File: src/rtl/seq_add_sub_pkg.sv
// seq_add_sub_pkg: shared state encoding and mode constants for the digit-serial add/sub unit
package seq_add_sub_pkg;
    typedef enum logic [1:0] {
        ST_IDLE = 2'd0,
        ST_CALC = 2'd1,
        ST_DONE = 2'd2
    } state_t;
    localparam logic MODE_ADD = 1'b0;
    localparam logic MODE_SUB = 1'b1;
endpackage

File: src/rtl/digit_add_slice.sv
// digit_add_slice: combinational ripple of DIGIT full adders, exposing the carry into its top bit
module digit_add_slice #(
    parameter int DIGIT = 1
) (
    input  logic [DIGIT-1:0] a,
    input  logic [DIGIT-1:0] b,
    input  logic             cin,
    output logic [DIGIT-1:0] sum,
    output logic             cout,
    output logic             c_msb_in
);
    logic [DIGIT:0] w_c;
    assign w_c[0] = cin;
    for (genvar g = 0; g < DIGIT; g++) begin : g_fa
        assign sum[g]    = a[g] ^ b[g] ^ w_c[g];
        assign w_c[g+1]  = (a[g] & b[g]) | (w_c[g] & (a[g] ^ b[g]));
    end
    assign cout     = w_c[DIGIT];
    assign c_msb_in = w_c[DIGIT-1];
endmodule

File: src/rtl/seq_add_sub_unit.sv
// seq_add_sub_unit: digit-serial two's-complement adder/subtracter with valid/ready handshakes
module seq_add_sub_unit
    import seq_add_sub_pkg::*;
#(
    parameter int WIDTH = 8,
    parameter int DIGIT = 1
) (
    input  logic             clk,
    input  logic             rst_n,
    input  logic             in_valid,
    output logic             in_ready,
    input  logic [WIDTH-1:0] a,
    input  logic [WIDTH-1:0] b,
    input  logic             s,
    output logic             out_valid,
    input  logic             out_ready,
    output logic [WIDTH-1:0] sum,
    output logic             cout,
    output logic             v
);
    localparam int N  = WIDTH / DIGIT;
    localparam int CW = (N > 1) ? $clog2(N) : 1;
    state_t           r_state, w_state_nxt;
    logic [WIDTH-1:0] r_a, r_b;
    logic             r_carry;
    logic [CW-1:0]    r_cnt;
    logic [DIGIT-1:0] w_ds;
    logic             w_co, w_cm, w_last;
    assign w_last    = (r_cnt == CW'(N - 1));
    assign in_ready  = (r_state == ST_IDLE);
    assign out_valid = (r_state == ST_DONE);
    // operands shift right so the current digit is always in the low bits
    digit_add_slice #(.DIGIT(DIGIT)) u_slice (
        .a        (r_a[DIGIT-1:0]),
        .b        (r_b[DIGIT-1:0]),
        .cin      (r_carry),
        .sum      (w_ds),
        .cout     (w_co),
        .c_msb_in (w_cm)
    );
    always_ff @(posedge clk or negedge rst_n) begin
        if (!rst_n) r_state <= ST_IDLE;
        else        r_state <= w_state_nxt;
    end
    always_comb begin
        w_state_nxt = r_state;
        case (r_state)
            ST_IDLE: w_state_nxt = in_valid  ? ST_CALC : ST_IDLE;
            ST_CALC: w_state_nxt = w_last    ? ST_DONE : ST_CALC;
            ST_DONE: w_state_nxt = out_ready ? ST_IDLE : ST_DONE;
            default: w_state_nxt = ST_IDLE;
        endcase
    end
    always_ff @(posedge clk or negedge rst_n) begin
        if (!rst_n) begin
            r_a     <= '0;
            r_b     <= '0;
            r_carry <= 1'b0;
            r_cnt   <= '0;
            sum     <= '0;
            cout    <= 1'b0;
            v       <= 1'b0;
        end else if (r_state == ST_IDLE && in_valid) begin
            r_a     <= a;
            r_b     <= b ^ {WIDTH{s == MODE_SUB}};
            r_carry <= (s == MODE_SUB);
            r_cnt   <= '0;
        end else if (r_state == ST_CALC) begin
            sum[r_cnt*DIGIT +: DIGIT] <= w_ds;
            r_a     <= r_a >> DIGIT;
            r_b     <= r_b >> DIGIT;
            r_carry <= w_co;
            r_cnt   <= w_last ? '0 : r_cnt + 1'b1;
            if (w_last) begin
                cout <= w_co;
                v    <= w_co ^ w_cm;
            end
        end
    end
endmodule
File: config.mk
export PLATFORM = ihp-sg13g2
export DESIGN_NAME = seq_add_sub_unit
export DESIGN_NICKNAME = d
export VERILOG_FILES = /design/src/rtl/seq_add_sub_pkg.sv /design/src/rtl/digit_add_slice.sv /design/src/rtl/seq_add_sub_unit.sv
export SDC_FILE = /design/constraint.sdc
export NUM_CORES = 1
export LEC_CHECK = 0
export BUFFER_PORTS_ARGS = -buffer_cell sg13g2_buf_2
export CAP_MARGIN = 20
export CORE_MARGIN = 20
export CORE_UTILIZATION = 45
export CTS_CLUSTER_SIZE = 4
export DETAILED_ROUTE_END_ITERATION = 10
export GPL_TIMING_DRIVEN = 0
export PLACE_DENSITY = 0.68
export SYNTH_ARGS = -nofsm -noshare
export SYNTH_HDL_FRONTEND = slang
export SYNTH_HIERARCHICAL = 1
export SYNTH_SLANG_ARGS = --single-unit
File: constraint.sdc
create_clock -name clk -period 1.9 [get_ports clk]
set_input_delay 0.19 -clock clk [delete_from_list [all_inputs] [get_ports clk]]
set_output_delay 0.19 -clock clk [all_outputs]
set_load 0.01 [all_outputs]
======== Word-level counts from Yosys, hierarchy flattened ========
Index checks and enable logic that the tools add are counted.
word-level totals
  flip-flop bits (word level) ............. 32
  logic and storage cells ................. 44
  output and inout bits ................... 12
  input port bits ......................... 21
operators by class
  equal/unequal tests ..................... 3
  bitwise gates (word level) .............. 8
  $lt $le $gt $ge ......................... 2
  muxes and demuxes ....................... 16
  reductions and logical operators ........ 6
  add/sub/neg operators ................... 1
operator list
  kind                   count
  $mux W8                4
  $mux W3                3
  $bwmux W8              1
  $xor A8 B8 Y8          1
  $pmux W2 S3            1
  $lt A3 B4 Y1 const B   1
  $mux W1                4
  $mux W2                2
  $add A3 B1 Y3 const B  1
  $demux W1 S3           1
  $eq A3 B3 Y1 const B   1
  $ge A3 B1 Y1 const B   1
  $reduce_and A3 Y1      1
  $xor A1 B1 Y1          3
  $and A1 B1 Y1          2
  $eq A2 B1 Y1 const B   1
  $eq A2 B2 Y1 const B   1
  $logic_and A1 B1 Y1    2
  $logic_not A2 Y1       1
  $reduce_and A2 Y1      1
  $reduce_bool A2 Y1     1
  $not A1 Y1             1
  $or A1 B1 Y1           1

======== Longest topological paths before layout ========
Gate-level depths: netlist of run 1.
  depth in word-level cells ............... 5
  gate-level depth with buffers ........... 5
  depth with buffers taken out ............ 4

======== Hierarchy ========
Netlist of run 1, hierarchy kept.
modules (own cells, without submodules)
  module            area an instance (um^2)  seq. area each (um^2)  cells each  times used
  seq_add_sub_unit  2797.5                   1567.6                 141         1
  digit_add_slice   59.9                     0.0                    6           1

======== Worst setup path before layout of run 1 ========
No wires, ideal clock.
  path type ............................... reg2reg
  from .................................... register r_state[0]
  to ...................................... register sum[7]
  required time ........................... 1.777 ns
  setup time .............................. 0.123 ns
  path buffers ............................ 0
  slack ................................... 1.037 ns
  cell stages (with the launch flop) ...... 5
  clock period less this slack ............ 0.863 ns
  arrival time ............................ 0.740 ns
  cell sequence ........................... dfrbpq_1 -> nor2b_2 -> nand2_2 -> nor2_2 -> mux2_1
between the ends
  word-level cells in the longest chain between the ends .. 4
  elaborated cells between the ends (all ways) .. 5
  those cells by class .................... 1 x eq/ne; 1 x bitwise; 3 x reduce/logical
RTL lines
  item                                  line                    RTL
  start, declared                       seq_add_sub_unit.sv:23  state_t r_state, w_state_nxt;
  start signal, assigned                seq_add_sub_unit.sv:43  else r_state <= w_state_nxt;
  $logic_not A2 Y1                      seq_add_sub_unit.sv:63  end else if (r_state == ST_IDLE && in_valid) begin
  $logic_and A1 B1 Y1                   seq_add_sub_unit.sv:63
  $not A1 Y1 (no source line)           --
  $reduce_and A2 Y1 (no source line) *  --
  end signal, assigned by index         seq_add_sub_unit.sv:69  sum[r_cnt*DIGIT +: DIGIT] <= w_ds;
  end, declared                         seq_add_sub_unit.sv:17  output logic [WIDTH-1:0] sum,
Every way passes the cells marked *; elsewhere a longest branch is shown, timed or not.
A chain may end at the register's enable or synchronous reset.

======== Final worst setup path of run 1 ========
  from .................................... register r_state[0]
  to ...................................... register r_b[6]
between the ends
  word-level cells in the longest chain between the ends .. 3
  elaborated cells between the ends (all ways) .. 5
  those cells by class .................... 1 x eq/ne; 1 x mux; 3 x reduce/logical
RTL lines
  item                                           line                    RTL
  $logic_not A2 Y1                               seq_add_sub_unit.sv:63
  $logic_and A1 B1 Y1                            seq_add_sub_unit.sv:63
  $mux W8 or $reduce_bool A2 Y1 (tied branches)  --
  end signal, assigned                           seq_add_sub_unit.sv:65  r_b <= b ^ {WIDTH{s == MODE_SUB}};
  end signal, assigned                           seq_add_sub_unit.sv:71  r_b <= r_b >> DIGIT;
  end, declared                                  seq_add_sub_unit.sv:24  logic [WIDTH-1:0] r_a, r_b;
Parallel ways exist; a longest one is shown, timed or not.

==> impl_metrics.toml, run 1 <==
[sta]
fmax_mhz = 880
final.setup.tns_ps = 0
drv_fanout = 0
setup_viol = 0
fin_ws_ps = 763
whs_ps = 155
slew_headroom_pct = 88.7
fin_skew_ps = 3.45
drv_slew = 0
min_period_over_period_pct = 59.8
finalHoldViolations = 0
fin_crit_ps = 1140
rsz0062_at_grt = "no"
tightest_slew_ps = 284

[clocking]
insertion_delay_ps = 220
postCtsSetupBuffers = 0
cts_buffer_depth = 2
hold_buffers = 0
cts_tree = "done"
postCtsResizedCells = 0
htree_num_levels = 3
cts_buffers = 9
cts_sinks = 32
clkSlewWorstSetupHoldPaths_ps = 40
clk_root_buffer_cell = "buf_4"

[floorplan]
die_y_um = 120
design.core.area_um2 = 5990
n_tap_cell = 0
num_rows = 20
die_w_um = 120
start_util_pct = 47.7
die_area_um2 = 14300
ioPinCount = 33

[global_routing]
grt_max_degree = 9
grt_pass1_vias = 1275
grt_pass1_wl_um = 7910
grtUsageTotal_pct = 5.26
antenna_found_initial = 0
grt_overflow = 0

[placement]
dpl_worst_slack_ps = 779
gp_congestion = 0.539
io_buffers = 31
post-dp-hpwl_um = 3890

[power]
power_frac_comb_pct = 31.4
p_per_area_nw_per_um2 = 762
pwr-share-seq_pct = 55.8
p_int_uw = 1900
power.switching_uw = 659
p_clk_share_pct = 12.7
switching_share_pct = 25.7
ir_worst_vdd_uv = 7070
finalPower_uw = 2560
p_leak_uw = 0.180

[detailed_routing]
metal2_length_um = 2640
route.metal4.wl_um = 20
route.detailed.drc = 0
dr.pass1.iters = 4
detail_route.iter0.violations = 67
wire_per_inst_um = 24.9
wirelength_um = 4980
vias_per_cell = 5.80
ant_nets = 0
num_vias = 1160
route.metal3.wl_um = 2310

[yosys]
synth_comb_area_leader = "simple AND/OR/NAND/NOR gates"
synth_cell_types = 24
synth_compound_area_share_pct = 7.48
synth_area_per_cell_um2 = 19.4
yosys.area.top_type = "dfrbpq_1"
synth_cells = 147
yosysWarnings = 4
synth_top_area_share_pct = 54.9
synth_area_um2 = 2860
synth-seq-cells = 32
postSynthNetCount = 168
synthTopCellsByArea = "dfrbpq_1 55%, mux2_1 10%, nand2_1 6.9%"
yosys.area_share.simple_pct = 16.6
synth_xor_area_share_pct = 6.10
muxShareOfSynthArea_pct = 10.9
ys_seq_area_share_pct = 54.9

[final_layout]
finalNetCount = 223
final_cell_mix = "35 x buf_2, 32 x dfrbpq_1, 27 x nand2_1"
drive_gt1_share_pct = 28.0
antenna_cells = 0
syn2layout_area_growth_pct = 17.7
final_common_cell = "buf_2"
fillers = 343

[critical_path]
end_kind = "register"
required_ps = 2000
worstPathArrival_ps = 1230
start_kind = "register"
worstSetupPathType = "reg2reg"
critPathMaxFanout = 8
r2r_cells = 6

[min_path]
hold_class = "in2reg"
holdPathStages = 3

[flow_run]
cap_violations = 0

[run_status]
run_status = "completed"
-- per-stage QoR --
stage / cell area, um2 / cells / util, %
finish: 3360 / 200 / 56.2
global route: 3360 / 200 / 56.2
CTS: 3360 / 200 / 56.2
detailed placement: 3230 / 191 / 54.0
global placement: 3140 / 178 / 52.4
floorplan: 2860 / 147 / -
-- power by group through the flow --
stage | Sequential, uW | Clock [uW] | Combinational, uW
2_1_floorplan | 1430 | 0 | 561
3_3_place_gp | 1430 | 0 | 761
3_5_place_dp | 1440 | 0 | 812
4_1_cts | 1430 | 335 | 818
5_1_grt | 1450 | 362 | 888
6_report | 1430 | 326 | 806
-- synth_stat cells --
master    instances
nor2b_2           1
o21ai_1          13
nand2_1          27
buf_8             2
nor4_2            1
nand2b_2          1
inv_1             2
nor2_2            1
mux2_1           16
mux2_2            1
nor2_1            8
buf_1             3
a22oi_1           8
and3_1            1
buf_2             4
nand2b_1          4
nand2_2           1
a21oi_1           1
nand3_1           3
xnor2_1          11
xor2_1            1
nor3_2            4
and2_1            1
dfrbpq_1         32
-- state kept, by name (all words and copies together) (netlist names) --
signal	cells
cout	1
r_a	8
r_b	8
r_carry	1
r_cnt	3
r_state	2
sum	8
v	1
-- worst paths after layout --
path	start	slack, ps	end
worst max-delay path	r_state[0]	760	r_b[6]
worst min-delay path	a[7]	150	r_a[7]
worst max register to register	r_state[0]	760	r_b[6]
worst min register to register	r_a[4]	290	r_a[4]
max in group asynchronous	rst_n	1040	r_state[0]
min in group asynchronous	rst_n	270	r_state[1]
-- logic make-up after synthesis --
| kind of cell | Yosys count |
|---|---|
| compound gates | 22 |
| xor+xnor | 12 |
| buf+inv | 11 |
| flops | 32 |
| mux | 17 |
| simple gates | 53 |
-- area by class of cell --
cell class,count,area [um2],share of cell area [%]
Inverter,2,10.9,0.324
Clock buffer,9,131,3.88
Timing Repair Buffer,44,376,11.2
Multi-Input combinational cell,104,1170,34.9
Buffer,9,105,3.13
Sequential cell,32,1570,46.6
-- critical path, cell delays in order, from the launching register on --
cell,delay (ps)
dfrbpq_1,230
nor2b_2,190
buf_8,110
buf_1,190
mux2_1,210
nand2_1,40
o21ai_1,50
-- metal layers --
metal	up-vias	share of wire, %	track usage, %
Metal1	630	-	-
Metal2	524	53	12.8
Metal3	6	46	8.76
Metal4	0	0.40	0
Metal5	-	0	0
Power figures use the tool's default switching activity.
==> run 2: changes to the inputs <==
- PLACE_DENSITY: 0.68 -> 0.71
- clock period: 1.9 -> 0.96 ns (I/O delays scaled with it)
==> run 2 against run 1 <==
Register-to-register slack got worse by 730 ps. Clock skew decreased by 0.95 ps. Total power increased by 100%. First-iteration DRC count decreased by 21%. Via count increased by 2.2%. Sequential share of layout area decreased by 1.2 points. Clock-buffer cell count unchanged. Fmax increased by 23%.
==> impl_metrics.toml, run 2 (synthesis results as in run 1) <==
[run_status]
run_status = "completed"

[sta]
fin_skew_ps = 2.50
min_period_over_period_pct = 96.5
fin_ws_ps = 33.7
finalHoldViolations = 0
rsz0062_at_grt = "yes"
drv_fanout = 0
fmax_mhz = 1080
tightest_slew_ps = 270
drv_slew = 0
fin_crit_ps = 926
slew_headroom_pct = 89.2
setup_viol = 0

[detailed_routing]
route.metal3.wl_um = 2360
route.detailed.drc = 0
vias_per_cell = 5.79
ant_nets = 0
detail_route.iter0.violations = 53
route.metal4.wl_um = 60
metal2_length_um = 2620
dr.pass1.iters = 4
wire_per_inst_um = 24.6
wirelength_um = 5030
num_vias = 1186

[power]
p_per_area_nw_per_um2 = 1510
power_frac_comb_pct = 33.7
p_int_uw = 3910
p_leak_uw = 0.177
pwr-share-seq_pct = 54.2
finalPower_uw = 5240
switching_share_pct = 25.4
power.switching_uw = 1330
ir_worst_vdd_uv = 9600
p_clk_share_pct = 12.1

[final_layout]
syn2layout_area_growth_pct = 21.2
antenna_cells = 0
final_common_cell = "buf_2"
design_area_um2 = 3460
reg_top3 = "r_a (8), r_b (8), sum (8)"
final_cell_mix = "39 x buf_2, 30 x dfrbpq_1, 26 x nand2_1"
drive_gt1_share_pct = 32.2
finalNetCount = 228

[min_path]
hold_class = "in2reg"
hold_start = "a[7]"

[global_routing]
grt_pass1_wl_um = 7840
grt_pass1_vias = 1324
grt_overflow = 0
antenna_found_initial = 0
grtUsageTotal_pct = 5.17
grt_max_degree = 9

[floorplan]
num_rows = 20
design.core.area_um2 = 5990
ioPinCount = 33
die_y_um = 120
n_tap_cell = 0
die_w_um = 120
die_area_um2 = 14300
start_util_pct = 47.7

[clocking]
cts_buffers = 9
cts_buffer_depth = 2
cts_sinks = 32
htree_num_levels = 3
insertion_delay_ps = 220
cts_tree = "done"
clk_root_buffer_cell = "buf_4"
clkSlewWorstSetupHoldPaths_ps = 40

[placement]
post-dp-hpwl_um = 3870
dpl_worst_slack_ps = -180
io_buffers = 31
gp_congestion = 0.548
dpl-instance-area_um2 = 3230

[critical_path]
worstPathArrival_ps = 1030
cp_slowest_cell = "dfrbpq_2"
critPathMaxFanout = 4
slowest_delay_ps = 210
startpoint = "r_state[0]"
end_kind = "register"
path_cells = "nor2b_2 > nand2_2 > nor2_2 > mux2_1"
required_ps = 1060
start_kind = "register"
worstReg2RegStart = "r_state[0]"
worstSetupPathType = "reg2reg"

[flow_run]
cap_violations = 0
[run 2: cell count changes in the layout (fill, tap and decap cells not counted)]
cell	change
buf_2	+4
dfrbpq_1	-2
dfrbpq_2	+2
buf_1	-1
buf_16	+1
buf_4	+1
nand2_1	-1
nand2_2	+1
nor2_1	-1
nor2_2	+1
[run 2: final timing paths]
kind,slack (ps),cells past startpoint,endpoint
worst max-delay path,30,4,v
worst min register to register,290,2,r_b[7]
worst min-delay path,60,3,r_a[7]
min in group asynchronous,180,2,r_state[0]
max in group asynchronous,220,4,sum[5]
worst max register to register,30,4,v
[run 2: per-stage QoR]
stage                     cells  hold WS (ps)  TNS [ps]  util (%)
after floorplan             147           193         0         -
after global placement      178           276     -63.5      52.4
after detailed placement    191           283     -1480      54.0
after CTS                   203          55.7         0      57.1
after global routing        205          44.1     -40.9      57.8
final                       205          63.7         0      57.8
[run 2: timing repair]
| item | CTS | global route |
|---|---|---|
| hold buffers | 0 | 0 |
| setup buffers | 3 | 2 |
| pin swaps | 1 | 2 |
| resized for setup | 9 | 5 |
| endpoints found under the setup margin | 24 | 13 |
[run 2: layout make-up]
class	instances	area, um2
inverter	2	10.9
timing repair buffer	49	464
multi-input combinational	104	1180
buffer	9	105
clock buffer	9	131
sequential	32	1570
fill	334	2520
[run 2: worst max-delay path, delay by kind of cell (launching register included)]
family	cells	cell delay, ps
multiplexers	1	180
flip-flops	1	210
AND/OR/NAND/NOR	3	420
[run 2: power groups by stage]
| stage | combinational (uW) | sequential (uW) | clock, uW |
|---|---|---|---|
| 2_1_floorplan | 1110 | 2840 | 0 |
| 3_3_place_gp | 1500 | 2840 | 0 |
| 3_5_place_dp | 1610 | 2860 | 0 |
| 4_1_cts | 1700 | 2850 | 657 |
| 5_1_grt | 1920 | 2880 | 700 |
| 6_report | 1760 | 2840 | 633 |
[run 2: routing by layer]
layer | vias to the layer above | part of all wire [%] | GRT usage (%)
Metal3 | 18 | 47 | 8.55
Metal5 | - | 0 | 0
Metal4 | 0 | 1.2 | 0
Metal1 | 639 | - | -
Metal2 | 529 | 52 | 12.6
==> run 3: changes to the inputs <==
- CORE_UTILIZATION: 45 -> 49
- HOLD_SLACK_MARGIN: not set -> 0.1
- PLACE_DENSITY: 0.71 -> 0.76
==> run 3 against run 2 <==
Register-to-register slack barely moved. Non-clock buffer count rose by 17. Core utilization rose by 11 points. Sequential power barely moved. Clock-buffer cell count did not move. Critical path depth did not move. Critical path type unchanged. Fmax fell by 0.93%. Final area rose by 7.8%. Sequential share of layout area fell by 3.3 points. Combinational power rose by 6%. Clock power rose by 0.8%. First-iteration DRC count rose by 43%. Highest routed layer unchanged.
==> impl_metrics.toml, run 3 (synthesis results as in run 1) <==
[final_layout]
reg_top3 = "r_a (8), r_b (8), sum (8)"
fillers = 255
antenna_cells = 0
finalNetCount = 245
multi_input_area_um2 = 1180
syn2layout_area_growth_pct = 30.6
utilization_pct = 68.5
final_cell_mix = "39 x buf_2, 30 x dfrbpq_1, 26 x nand2_1"
area.sequential_um2 = 1570
drive_gt1_share_pct = 29.7
final_common_cell = "buf_2"
fin_cells = 222

[critical_path]
path_cells = "nor2b_2 > nand2_2 > nor2_2 > mux2_1"
startpoint = "r_state[0]"
cp_slowest_cell = "dfrbpq_2"
end_kind = "register"
slowest_delay_ps = 210
required_ps = 1060
worstSetupPathType = "reg2reg"
cp_top_family = "simple AND/OR/NAND/NOR gates"
worstPathArrival_ps = 1040
critPathMaxFanout = 5
cp_num_buf_inv = 0
start_kind = "register"
worstReg2RegStart = "r_state[0]"

[min_path]
hold_start = "s"
hold_class = "in2reg"

[floorplan]
n_tap_cell = 0
ioPinCount = 33
die_w_um = 116
die_y_um = 116
num_rows = 19
design.core.area_um2 = 5450
start_util_pct = 52.5
die_area_um2 = 13500

[placement]
dp.cells = 191
io_buffers = 31
post-dp-hpwl_um = 3880
gp_congestion = 0.515

[clocking]
cts_tree = "done"
cts_buffers = 9
clkSlewWorstSetupHoldPaths_ps = 40
insertion_delay_ps = 220
cts_buffer_depth = 2
clk_root_buffer_cell = "buf_4"
htree_num_levels = 3
cts_sinks = 32

[run_status]
run_status = "completed"

[global_routing]
antenna_found_initial = 0
grt_pass1_vias = 1325
grt_max_degree = 9
grt_overflow = 0
grtUsageTotal_pct = 5.90
grt_pass1_wl_um = 8600

[detailed_routing]
vias_per_cell = 5.57
route.detailed.drc = 0
ant_nets = 0
num_vias = 1236
wirelength_um = 5420
dr.pass1.iters = 4
route.metal3.wl_um = 2320
wire_per_inst_um = 24.4
metal2_length_um = 3050
detail_route.iter0.violations = 76
route.metal4.wl_um = 50

[sta]
fmax_mhz = 1070
rsz0062_at_grt = "yes"
fin_skew_ps = 4.02
drv_slew = 0
min_period_over_period_pct = 97.4
whs_ps = 173
drv_fanout = 0
finalHoldViolations = 0
slew_headroom_pct = 90.5
fin_crit_ps = 935
setup_viol = 0
tightest_slew_ps = 239

[flow_run]
cap_violations = 0

[power]
p_leak_uw = 0.136
ir_worst_vdd_uv = 32800
p_per_area_nw_per_um2 = 1430
## run 3: where the power goes
part           internal [uW]  total, uW  switching [uW]
sequential              2600       2840             242
combinational           1040       1870             830
clock                    342        638             296
## run 3: area by class of cell
type,count,area share (%)
buffer,9,2.82
clock buffer,9,3.50
inverter,2,0.292
multi-input combinational,104,31.6
sequential,32,42.1
timing repair buffer,66,19.7
## run 3: final timing paths
check | end | slack, ps | depth (start not counted)
max in group asynchronous | sum[4] | 440 | 3
worst max register to register | sum[7] | 30 | 4
worst min-delay path | r_b[0] | 170 | 3
worst max-delay path | sum[7] | 30 | 4
worst min register to register | r_a[3] | 290 | 2
min in group asynchronous | v | 210 | 2
## run 3: tightest hold or removal path, delay by kind of cell
family                    cells  cell delay (ps)
AOI/OAI and AO/OA             1               80
xor gates and xnor gates      1              100
buffers and inverters         1               70
## run 3: timing repair
action / CTS / global route
endpoints found under the setup margin: 16 / 23
hold buffers: 17 / 0
pin swaps: 0 / 2
resized for setup: 10 / 2
hold endpoints to repair: 17 / 0
setup buffers: 2 / 3
## run 3: through the flow
| step | power [uW] | setup slack, ps | cell area, um2 | setup TNS, ps |
|---|---|---|---|---|
| 6_report | 5350 | 25.1 | 3730 | 0 |
| 5_1_grt | 5650 | -13.6 | 3730 | -23.6 |
| 4_1_cts | 5250 | 24.8 | 3690 | 0 |
| 3_5_place_dp | 4470 | -147 | 3230 | -944 |
| 3_3_place_gp | 4340 | -0.567 | 3140 | -0.567 |
| 2_1_floorplan | 3950 | 97.1 | 2860 | 0 |
## run 3: per-layer routing
| layer | global-route usage (%) | vias to the layer above | part of all wire [%] |
|---|---|---|---|
| Metal1 | - | 675 | - |
| Metal2 | 15.7 | 546 | 56 |
| Metal3 | 8.72 | 15 | 43 |
| Metal4 | 0 | 0 | 0.92 |
| Metal5 | 0 | - | 0 |
